## src/rtl/key_stream_encoder.sv

```systemverilog
// Keyboard edge detector feeding a character FIFO: each fresh single key press is queued as
// its ASCII code, and an etx press ends the stream until reset.
module key_stream_encoder #(
  parameter int DEPTH = 16
) (
  input  logic                     Clk,
  input  logic                     Rst,
  input  logic [127:0]             Keys,
  input  logic                     CharReady,
  output logic [6:0]               CharOut,
  output logic                     CharValid,
  output logic [$clog2(DEPTH):0]   Count,
  output logic                     Eot,
  output logic                     Overflow,
  output logic                     MultiKey
);

  localparam int AW = $clog2(DEPTH);
  localparam int CW = AW + 1;
  localparam logic [CW-1:0] FULL_COUNT = CW'(DEPTH);
  localparam logic [6:0]    ETX        = 7'h03;

  typedef enum logic {RUN, DONE} state_t;

  state_t         state, state_next;
  logic [127:0]   keys_p0, keys_p1, new_keys;
  logic [6:0]     mem [DEPTH];
  logic [AW-1:0]  wptr, rptr;
  logic [CW-1:0]  count;
  logic [6:0]     code;
  logic           multi, onehot, full, push_req, push, pop;

  function automatic logic [6:0] key_code(input logic [127:0] v);
    logic [6:0] idx;
    idx = 7'd0;
    for (int i = 1; i < 128; i++)
      if (v[i]) idx = 7'(i);
    return idx;
  endfunction

  // Stage p0/p1: sampled key lines and their previous sample for rising-edge detection
  always_ff @(posedge Clk) begin
    if (!Rst) begin
      keys_p0 <= '0;
      keys_p1 <= '0;
    end else begin
      keys_p0 <= Keys;
      keys_p1 <= keys_p0;
    end
  end

  always_comb begin
    new_keys    = keys_p0 & ~keys_p1;
    new_keys[0] = 1'b0;
    // Clearing the lowest set bit leaves something only when two or more bits rose.
    multi       = |(new_keys & (new_keys - 128'd1));
    onehot      = (|new_keys) && !multi;
    code        = key_code(new_keys);
    full        = (count == FULL_COUNT);
    pop         = (count != '0) && CharReady;
    push_req    = (state == RUN) && onehot;
    push        = push_req && (!full || pop);
    state_next  = state;
    if (push && code == ETX)
      state_next = DONE;
  end

  always_ff @(posedge Clk) begin
    if (!Rst) state <= RUN;
    else      state <= state_next;
  end

  // Stage p2: FIFO bookkeeping and sticky flags
  always_ff @(posedge Clk) begin
    if (!Rst) begin
      wptr     <= '0;
      rptr     <= '0;
      count    <= '0;
      Overflow <= 1'b0;
      MultiKey <= 1'b0;
    end else begin
      if (push) wptr <= wptr + 1'b1;
      if (pop)  rptr <= rptr + 1'b1;
      case ({push, pop})
        2'b10:   count <= count + 1'b1;
        2'b01:   count <= count - 1'b1;
        default: count <= count;
      endcase
      if (push_req && !push)
        Overflow <= 1'b1;
      if (state == RUN && multi)
        MultiKey <= 1'b1;
    end
  end

  always_ff @(posedge Clk) begin
    if (push) mem[wptr] <= code;
  end

  always_comb begin
    CharValid = (count != '0);
    CharOut   = CharValid ? mem[rptr] : 7'd0;
    Count     = count;
    Eot       = (state == DONE) && (count == '0);
  end

endmodule

```

## config.mk

```make
export PLATFORM = asap7
export DESIGN_NAME = key_stream_encoder
export DESIGN_NICKNAME = d
export VERILOG_FILES = /design/src/rtl/key_stream_encoder.sv
export SDC_FILE = /design/constraint.sdc
export NUM_CORES = 1
export LEC_CHECK = 0
export ABC_AREA = 1
export BUFFER_PORTS_ARGS = -buffer_cell BUFx2_ASAP7_75t_R
export CORE_AREA = 1 1 22.7 22.9
export CORNER = WC
export DETAILED_ROUTE_END_ITERATION = 8
export DIE_AREA = 0 0 23.7 23.9
export GPL_ROUTABILITY_DRIVEN = 0
export PLACE_DENSITY = 0.78
export SLEW_MARGIN = 25
export SYNTH_ARGS = -nofsm -noshare
export SYNTH_HDL_FRONTEND = slang
export SYNTH_SLANG_ARGS = --single-unit
```

## constraint.sdc

```tcl
# times in ps, capacitances in fF
create_clock -name Clk -period 1295 [get_ports Clk]
set_input_delay 259 -clock Clk [delete_from_list [all_inputs] [get_ports Clk]]
set_output_delay 259 -clock Clk [all_outputs]
set_load 3 [all_outputs]
```

==> out/qor.yml, run 1 <==
run_status:
  status: "finished with violations"
  failed_checks: "negative setup slack"
floorplanning:
  die-area_um2: 566
  io_pins: 147
  start_util: 0.544
  die_height_um: 23.9
  die_width_um: 23.7
  coreArea_um2: 468
  placementRows: 80
critical_path:
  path_max_fanout: 8
  setup.worst_path.start: "keys_p0[1]"
  worstReg2RegStart: "keys_p0[1]"
  slowest_delay_ps: 91
  reg2reg_to: "mem[6][0]"
  r2r_slack_ps: -222
  crit_end: "mem[6][0]"
  cp_common_cell: "OAI21x1"
  cp_slowest_cell: "DFFHQNx1"
  crit_path_start_kind: "register"
  worstSetupPathType: "reg2reg"
  required_ps: 1408
  worstRegToRegCells: 68
  worstPathArrival_ps: 1630
  crit_path_end_kind: "register"
layout:
  area_growth_pct: 9.58
  layout-drive-gt1-share: 0.288
  fin_area_um2: 279
  nNetsFinal: 2327
  diodes: 0
timing:
  setup_tns_ps: -5160
  rsz0062_at_grt: "yes"
  finalHoldViolCount: 0
  final.period_utilization: 1.17
  relSlewSlack: 0.294
  setup_viol: 33
  whs_ps: 73.4
  worst_slack_ps: -222
  period_minus_slack_ps: 1517
  fin_skew_ps: 13.5
  fmax_mhz: 659
  worst_pin_slew_ps: 226
  finalMaxSlewViolations: 0
yosys:
  syn_area_um2: 254
  ys_ff_latch: 386
  synth_cells: 2025
  synth_area_per_cell_um2: 0.126
  yosysSeqAreaShare: 0.442
  synth.distinct_cells: 36
  yosysWarnings: 1
  syn_nets: 2158
cts:
  cts-root-buf: "BUFx8"
  htree_levels: 1
  insertion_delay_ps: 131
  cts_tree: "done"
  clock_sinks: 386
  cts_buffer_depth: 3
  path_clk_slew_ps: 25
  cts_buffers: 21
detailed_routing:
  viasPerCell: 6.78
  drt-initial-drc-count: 293
  vias: 16100
  finalWirelength_mm: 4.48
  drc: 0
  ant_nets: 0
  drtPass1Iterations: 4
  wire_per_inst_um: 1.89
power:
  switching_share: 0.288
  switchingPower_uw: 189
  power.internal_uw: 464
  power_density_nw_per_um2: 2350
  p_comb_frac: 0.231
  vdd_drop_max_v: 0.00224
  p_leak_uw: 3.40
  seqPwrFrac: 0.462
  clockPowerShare: 0.307
global_routing:
  grt_max_degree: 57
  grt_pass1_wl_mm: 7.22
  grt_usage: 0.0950
  grt_pass1_vias: 15400
  grt-ovfl-total: 0
placed_design:
  dp_hpwl_mm: 3.39
  io_buffers: 145
  placed_area_um2: 268
hold_path:
  hp-class: "reg2reg"
job:
  maxCapViolations: 0
power by group through the flow:
stage               Combinational (uW)  Clock [uW]  Sequential, uW
finish                             152         201             303
global route                       160         211             303
CTS                                151         203             303
detailed placement                 151           0             312
global placement                   149           0             311
floorplan                          127           0             306
per-layer routing:
layer  wire (um)  global-route usage  part of all wire
M2          1730               0.216              0.39
M3          2240               0.205              0.50
M4           370              0.0207             0.083
M5           135              0.0182             0.030
M6             0                   0                 0
M7             0                   0                 0
layout make-up:
| cell class | instances | area [um^2] |
|---|---|---|
| Fill cell | 2365 | 189 |
| Multi-Input combinational cell | 1276 | 121 |
| Sequential cell | 386 | 113 |
| Timing Repair Buffer | 220 | 16.9 |
| Inverter | 289 | 13.6 |
| Clock buffer | 30 | 8.02 |
| Tap cell | 160 | 4.67 |
| Clock inverter | 7 | 1.47 |
synthesized netlist by cell type:
library cell	n	area (um^2)
AOI211x1	5	0.875
AND2x4	7	1.02
DFFHQNx1	386	113
NOR2x2	32	4.67
NOR2x1	330	28.9
AOI221x1	2	0.408
AND4x1	5	0.510
INVx5	1	0.102
INVx3	11	0.802
OAI21x1	63	7.35
XOR2x2	2	0.321
OR3x1	17	1.49
NAND2x1	43	3.76
AOI21x1	58	6.77
AND5x1	14	1.63
OA21x2	32	3.27
BUFx12f	8	2.10
FAx1	2	0.408
AND2x2	223	19.5
INVx1	244	10.7
AO221x1	2	0.292
AND3x4	4	0.816
AO22x1	1	0.131
BUFx2	66	4.81
AND2x6	1	0.175
NAND3x1	1	0.160
AO21x1	344	30.1
INVx2	33	1.92
MAJx2	3	0.394
NAND2x2	7	1.02
OA211x2	13	1.52
AO32x1	4	0.467
OR4x1	1	0.102
OA22x2	2	0.292
OR5x1	2	0.233
AND3x1	56	4.90
state kept, by name (all words and copies together) (netlist names), named ones only:
name and cells:
keys_p0 127, keys_p1 127, mem 112, Count 5
rptr 4, wptr 4, MultiKey 1, Overflow 1
state 1
metrics by stage:
step	power (uW)	utilization	worst slack, ps	instances
floorplan	433	-	-190	2025
global placement	461	0.573	-197	2325
detailed placement	462	0.573	-216	2325
CTS	657	0.594	-227	2363
global route	674	0.596	-304	2368
finish	656	0.596	-222	2368
kinds of logic after synthesis:
| kind of cell | Yosys count | synth area share |
|---|---|---|
| and+or+nand+nor | 743 | 0.271 |
| DFF | 386 | 0.442 |
| AOI/OAI and AO/OA | 526 | 0.202 |
| xor gates and xnor gates | 2 | 0.00126 |
| adders and majority gates | 5 | 0.00315 |
| buffers and inverters | 363 | 0.0802 |
worst min path at each step:
stage | from | cells after the start | to | slack (ps)
2_1_floorplan | mem[11][0] | 1 | mem[11][0] | 73
3_3_place_gp | mem[11][0] | 1 | mem[11][0] | 76
3_5_place_dp | mem[11][0] | 1 | mem[11][0] | 77
4_1_cts | keys_p0[127] | 1 | keys_p1[127] | 75
5_1_grt | keys_p0[127] | 1 | keys_p1[127] | 76
6_report | keys_p0[127] | 1 | keys_p1[127] | 73
what timing repair did:
item                       4_1_cts  5_1_grt
setup buffers                    1        3
gates cloned                     0        1
pin swaps                        8        1
resized for setup                6        3
setup endpoints to repair       33       33
hold buffers                     0        0
critical path: cells and delay by family (launching register included):
kind,cells,cell delay [ps]
DFF,1,91
AOI/OAI and AO/OA,64,1300
and+or+nand+nor,2,41
buffers and inverters,2,63
placed cells by master (no fill, tap or decap), drive strengths merged:
| cell | instances |
|---|---|
| AND2 | 231 |
| AND3 | 60 |
| AND4 | 5 |
| AND5 | 14 |
| AO21 | 344 |
| AO22 | 1 |
| AO221 | 2 |
| AO32 | 4 |
| AOI21 | 58 |
| AOI211 | 5 |
| AOI221 | 2 |
| BUF | 250 |
| CKINVDC | 3 |
| DFFHQN | 386 |
| FA | 2 |
| INV | 293 |
| MAJ | 3 |
| NAND2 | 50 |
| NAND3 | 1 |
| NOR2 | 362 |
| OA21 | 32 |
| OA211 | 13 |
| OA22 | 2 |
| OAI21 | 63 |
| OR3 | 17 |
| OR4 | 1 |
| OR5 | 2 |
| XOR2 | 2 |
Power figures use the tool's default switching activity.
==> inputs of run 2 (changes only) <==
--- a/config.mk
+++ b/config.mk
@@ -7,13 +7,14 @@
 export LEC_CHECK = 0
 export ABC_AREA = 1
 export BUFFER_PORTS_ARGS = -buffer_cell BUFx2_ASAP7_75t_R
-export CORE_AREA = 1 1 22.7 22.9
+export CORE_AREA = 1 1 22.5 22.7
 export CORNER = WC
+export CTS_BUF_LIST = BUFx8_ASAP7_75t_R
 export DETAILED_ROUTE_END_ITERATION = 8
-export DIE_AREA = 0 0 23.7 23.9
+export DIE_AREA = 0 0 23.5 23.7
 export GPL_ROUTABILITY_DRIVEN = 0
-export PLACE_DENSITY = 0.78
-export SLEW_MARGIN = 25
+export PLACE_DENSITY = 0.79
+export SLEW_MARGIN = 15
 export SYNTH_ARGS = -nofsm -noshare
 export SYNTH_HDL_FRONTEND = slang
 export SYNTH_SLANG_ARGS = --single-unit
==> run 2 against run 1 <==
The flow still finishes with violations (negative setup slack). Critical path type unchanged. First-iteration DRC count is 6.5% higher. Maximum frequency increased by 0.20%. Routed wire length is 0.58% higher. Sequential cell count stayed put. Utilization rose by 0.70 points. Sequential share of layout area is 0.070 points lower. Clock skew down 4.7 ps. Combinational power about the same. Register-to-register slack better by 3 ps.
==> out/qor.yml, run 2 (synthesis results as in run 1) <==
global_routing:
  grt_pass1_vias: 15700  # +1.9%
  grt_usage: 0.0981  # +0.00309
  grt_max_degree: 88  # +54%
  grt_pass1_wl_mm: 7.31  # +1.3%
  grt-ovfl-total: 0  # unchanged
detailed_routing:
  route.m4.wl_um: 410  # +11%
  drtPass1Iterations: 4  # unchanged
  drt-initial-drc-count: 312  # +6.5%
  drt-m2-wl_mm: 1.69  # -2.6%
  drc: 0  # unchanged
  vias: 16200  # +0.98%
  wire_per_inst_um: 1.88  # -0.76%
  ant_nets: 0  # unchanged
  routed-wl-m3_mm: 2.23  # -0.31%
  viasPerCell: 6.76  # -0.36%
  finalWirelength_mm: 4.51  # +0.58%
timing:
  relSlewSlack: 0.285  # -0.00894
  rsz0062_at_grt: "yes"
  finalMaxSlewViolations: 0  # unchanged
  final.period_utilization: 1.17  # -0.00231
  setup_viol: 33  # unchanged
  fmax_mhz: 661  # +0.20%
  fin_skew_ps: 8.71  # -4.74 ps
  whs_ps: 75.0  # +1.58 ps
  period_minus_slack_ps: 1514  # -2.99 ps
  worst_pin_slew_ps: 229  # +2.86 ps
  finalHoldViolCount: 0  # unchanged
  worst_slack_ps: -219  # +2.99 ps
power:
  vdd_drop_max_v: 0.00234  # +4.3%
  p_leak_uw: 3.39  # -0.20%
  power_density_nw_per_um2: 2350  # about the same
  finalPower_uw: 657  # +0.17%
placed_design:
  io_buffers: 145  # unchanged
  dp_hpwl_mm: 3.38  # -0.45%
critical_path:
  cp_slowest_cell: "DFFHQNx1"
  cp_common_cell: "OAI21x1"
  crit_path_end_kind: "register"
  worstPathArrival_ps: 1623  # -7 ps
  slowest_delay_ps: 90  # about the same
  crit_path_start_kind: "register"
  worstSetupPathType: "reg2reg"
  required_ps: 1404  # -4 ps
  path_max_fanout: 8  # unchanged
cts:
  clock_sinks: 386  # unchanged
  htree_levels: 2  # +1
  path_clk_slew_ps: 23  # -2 ps
  cts_buffer_depth: 3  # unchanged
  cts_hold_buf: 0  # unchanged
  insertion_delay_ps: 122  # -9 ps
  cts_tree: "done"
  cts-root-buf: "BUFx8"
  cts_buffers: 45  # +110%
layout:
  nNetsFinal: 2349  # +0.95%
  mostFrequentLayoutCells: "DFFHQNx1 (384), AO21x1 (344), NOR2x1 (328)"
  multi_input_area_um2: 122  # about the same
  diodes: 0  # unchanged
  layout-drive-gt1-share: 0.294  # +0.00661
  register_area_um2: 113  # unchanged
  largestRegisters: "keys_p0: 127 flops, keys_p1: 127 flops, mem: 112 flops"
  area_growth_pct: 9.77
  final_common_cell: "DFFHQNx1"
  fillers: 2287  # -3.3%
floorplanning:
  die_height_um: 23.7  # -0.84%
  die-area_um2: 557  # -1.7%
  start_util: 0.549  # +0.00548
  placementRows: 80  # unchanged
  die_width_um: 23.5  # -0.84%
  io_pins: 147  # unchanged
  coreArea_um2: 463  # -1.0%
job:
  maxCapViolations: 0  # unchanged
run_status:
  status: "finished with violations"
  failed_checks: "negative setup slack"
hold_path:
  hp-class: "reg2reg"
==> run 2: changes by cell type in the layout (fill, tap and decap cells not counted), sizes merged <==
cell / previous run / this run
BUF: 250 / 271
INV: 293 / 307
CKINVDC: 3 / 0
==> run 2: per-layer routing <==
| layer | GRT usage | part of all wire |
|---|---|---|
| M7 | 0 | 0 |
| M6 | 0 | 0 |
| M5 | 0.0281 | 0.038 |
| M4 | 0.0236 | 0.091 |
| M3 | 0.206 | 0.50 |
| M2 | 0.219 | 0.37 |
==> run 2: final timing paths <==
| check | cells past startpoint | start | slack (ps) | endpoint |
|---|---|---|---|---|
| setup / recovery | 68 | keys_p0[1] | -219 | mem[9][0] |
| hold / removal | 1 | keys_p0[103] | 75 | keys_p1[103] |
| setup reg to reg | 68 | keys_p0[1] | -219 | mem[9][0] |
| hold reg to reg | 1 | keys_p0[103] | 75 | keys_p1[103] |
==> run 2: area by class of cell <==
cell class / instances / share of cell area
clock buffers: 53 / 0.0332
multi-input cells: 1276 / 0.435
well taps: 160 / 0.0167
flip-flops and latches: 386 / 0.403
inverters: 289 / 0.0487
clock inverters: 18 / 0.00339
repair buffers: 218 / 0.0594
==> run 2: report_power, final <==
group          switching, uW  internal, uW
clock                   91.9           110
sequential              12.1           290
combinational           80.9          68.4
==> run 2: repair_timing <==
item / CTS / global route
gates cloned: 1 / 0
resized for setup: 7 / 9
pin swaps: 10 / 0
setup buffers: 5 / 4
endpoints found under the setup margin: 33 / 33
==> run 2: metrics by stage <==
stage / instance area (um^2) / TNS (ps) / setup WS (ps) / cells / util
floorplan: 254 / -3239 / -190 / 2025 / -
global placement: 268 / -4620 / -198 / 2321 / 0.579
detailed placement: 268 / -5023 / -213 / 2321 / 0.579
CTS: 279 / -5409 / -216 / 2398 / 0.602
global route: 279 / -7084 / -310 / 2400 / 0.603
finish: 279 / -5083 / -219 / 2400 / 0.603
==> run 2: worst max-delay path: cells and delay by family (launching register included) <==
| family | cells | cell delay, ps |
|---|---|---|
| AO/OA/AOI/OAI | 64 | 1301 |
| buffers and inverters | 2 | 63 |
| AND/OR/NAND/NOR | 2 | 40 |
| flip-flops | 1 | 90 |
==> inputs of run 3 (changes only) <==
--- a/config.mk
+++ b/config.mk
@@ -7,11 +7,11 @@
 export LEC_CHECK = 0
 export ABC_AREA = 1
 export BUFFER_PORTS_ARGS = -buffer_cell BUFx2_ASAP7_75t_R
-export CORE_AREA = 1 1 22.5 22.7
+export CORE_AREA = 2 2 23.5 23.7
 export CORNER = WC
 export CTS_BUF_LIST = BUFx8_ASAP7_75t_R
 export DETAILED_ROUTE_END_ITERATION = 8
-export DIE_AREA = 0 0 23.5 23.7
+export DIE_AREA = 0 0 25.5 25.7
 export GPL_ROUTABILITY_DRIVEN = 0
 export PLACE_DENSITY = 0.79
 export SLEW_MARGIN = 15
==> run 3 against run 2 <==
The run still ends with negative setup slack unresolved. Sequential power is essentially flat. Via count shrank 0.25%. Clock power grew 6%. Critical path depth is the same. Cell count grew 0.38%. Non-clock buffer count grew 3.
==> out/qor.yml, run 3 (synthesis results as in run 1) <==
layout:
  layout-drive-gt1-share: 0.294  # about the same
  fin_area_um2: 281  # +0.64%
  diodes: 0  # unchanged
  finalNonFillerCells: 2409  # +0.38%
  final_core_util: 0.615  # +0.0115
  area_growth_pct: 10.5
  final_common_cell: "DFFHQNx1"
  largestRegisters: "keys_p0: 127 flops, keys_p1: 127 flops, mem: 112 flops"
  nNetsFinal: 2353  # +0.17%
  fillers: 2266  # -0.92%
  mostFrequentLayoutCells: "DFFHQNx1 (384), AO21x1 (344), NOR2x1 (330)"
critical_path:
  required_ps: 1405  # about the same
  path_max_fanout: 9  # +1
  cp_slowest_cell: "DFFHQNx1"
  crit_family: "compound AO/OA/AOI/OAI gates"
  cp_common_cell: "OAI21x1"
  crit_path_end_kind: "register"
  worstPathArrival_ps: 1619  # -4 ps
  crit_path_start_kind: "register"
  slowest_delay_ps: 90  # about the same
  path_buf_inv: 2  # unchanged
  worstSetupPathType: "reg2reg"
hold_path:
  hp-class: "reg2reg"
placed_design:
  dp_hpwl_mm: 3.51  # +3.9%
  io_buffers: 145  # unchanged
  placed_cells: 2320  # -0.043%
  placed_area_um2: 268  # about the same
global_routing:
  grt-ovfl-total: 0  # unchanged
  grt_max_degree: 90  # +2.3%
  grt_pass1_wl_mm: 7.39  # +1.0%
  grt_pass1_vias: 15500  # -1.4%
  grt_usage: 0.0840  # -0.0141
timing:
  period_minus_slack_ps: 1509  # -5.16 ps
  final.period_utilization: 1.16  # -0.00399
  worst_pin_slew_ps: 227  # -2.03 ps
  fin_skew_ps: 7.93  # -0.784 ps
  fmax_mhz: 663  # +0.34%
  setup_viol: 33  # unchanged
  worst_slack_ps: -214  # +5.16 ps
  finalMaxSlewViolations: 0  # unchanged
  finalHoldViolCount: 0  # unchanged
  rsz0062_at_grt: "yes"
  relSlewSlack: 0.292  # +0.00634
power:
  power_density_nw_per_um2: 2390  # +1.7%
  p_leak_uw: 3.43  # +1.1%
  vdd_drop_max_v: 0.00314  # +34%
floorplanning:
  io_pins: 147  # unchanged
  placementRows: 79  # -1.3%
  die_width_um: 25.5  # +8.5%
  start_util: 0.556  # +0.00695
  die-area_um2: 655  # +18%
  coreArea_um2: 457  # -1.2%
  die_height_um: 25.7  # +8.4%
cts:
  clock_sinks: 386  # unchanged
  insertion_delay_ps: 121  # about the same
  cts_buffers: 46  # +2.2%
  cts_buffer_depth: 3  # unchanged
  path_clk_slew_ps: 22  # about the same
  cts_tree: "done"
  cts-root-buf: "BUFx8"
  htree_levels: 2  # unchanged
  cts_hold_buf: 0  # unchanged
job:
  maxCapViolations: 0  # unchanged
detailed_routing:
  drtPass1Iterations: 4  # unchanged
  drt-initial-drc-count: 315  # +0.96%
  ant_nets: 0  # unchanged
  drc: 0  # unchanged
  wire_per_inst_um: 1.92  # +2.5%
  finalWirelength_mm: 4.64  # +2.9%
  routed-wl-m3_mm: 2.23  # unchanged
  viasPerCell: 6.72  # -0.62%
  drt-m2-wl_mm: 1.77  # +4.6%
  vias: 16200  # -0.25%
  route.m4.wl_um: 443  # +8.0%
run_status:
  failed_checks: "negative setup slack"
  status: "finished with violations"
## run 3: cell count changes in the layout (fill, tap and decap cells not counted), moves of 2 or more
cell     change
INVx1        +6
NOR2x1       +2
BUFx16f      +2
BUFx8        +6
INVx2        -4
NOR2x2       -2
## run 3: power by group
| group | leakage (uW) | internal (uW) | switching, uW | total [uW] |
|---|---|---|---|---|
| logic | 2.09 | 69.4 | 81.7 | 153 |
| clock network | 0.205 | 123 | 93.4 | 216 |
| registers | 1.13 | 290 | 12.2 | 303 |
| total | 3.43 | 482 | 187 | 672 |
## run 3: final timing paths
path,from,to,slack [ps],cells after the start
min,keys_p0[103],keys_p1[103],74,1
max,keys_p0[1],mem[13][0],-214,68
max reg2reg,keys_p0[1],mem[13][0],-214,68
min reg2reg,keys_p0[103],keys_p1[103],74,1
## run 3: per-layer routing
layer,global-route usage,part of all wire,up-vias
M6,0,0,0
M4,0.0287,0.096,188
M2,0.186,0.38,8394
M7,0,0,-
M5,0.0262,0.042,0
M3,0.169,0.48,764
M1,-,-,6831
## run 3: cell type report
class	count	area (um^2)	share of cell area
Inverter	289	13.6	0.0483
Multi-Input combinational cell	1276	121	0.432
Timing Repair Buffer	221	17.5	0.0623
Tap cell	158	4.61	0.0164
Clock buffer	59	10.3	0.0367
Clock inverter	20	1.01	0.00358
Sequential cell	386	113	0.401
## run 3: repair_timing
action | 4_1_cts | 5_1_grt
endpoints found under the setup margin | 33 | 33
pin swaps | 8 | 11
resized for setup | 4 | 8
cloned | 0 | 1
setup buffers | 2 | 6
## run 3: through the flow
stage | hold WS, ps | total power, uW | TNS, ps | setup slack, ps
after floorplan | 72.7 | 433 | -3239 | -190
after global placement | 76.2 | 461 | -4743 | -191
after detailed placement | 77.7 | 463 | -4992 | -207
after CTS | 76.1 | 673 | -4705 | -214
after global routing | 79.6 | 693 | -7887 | -307
final | 74.2 | 672 | -5517 | -214
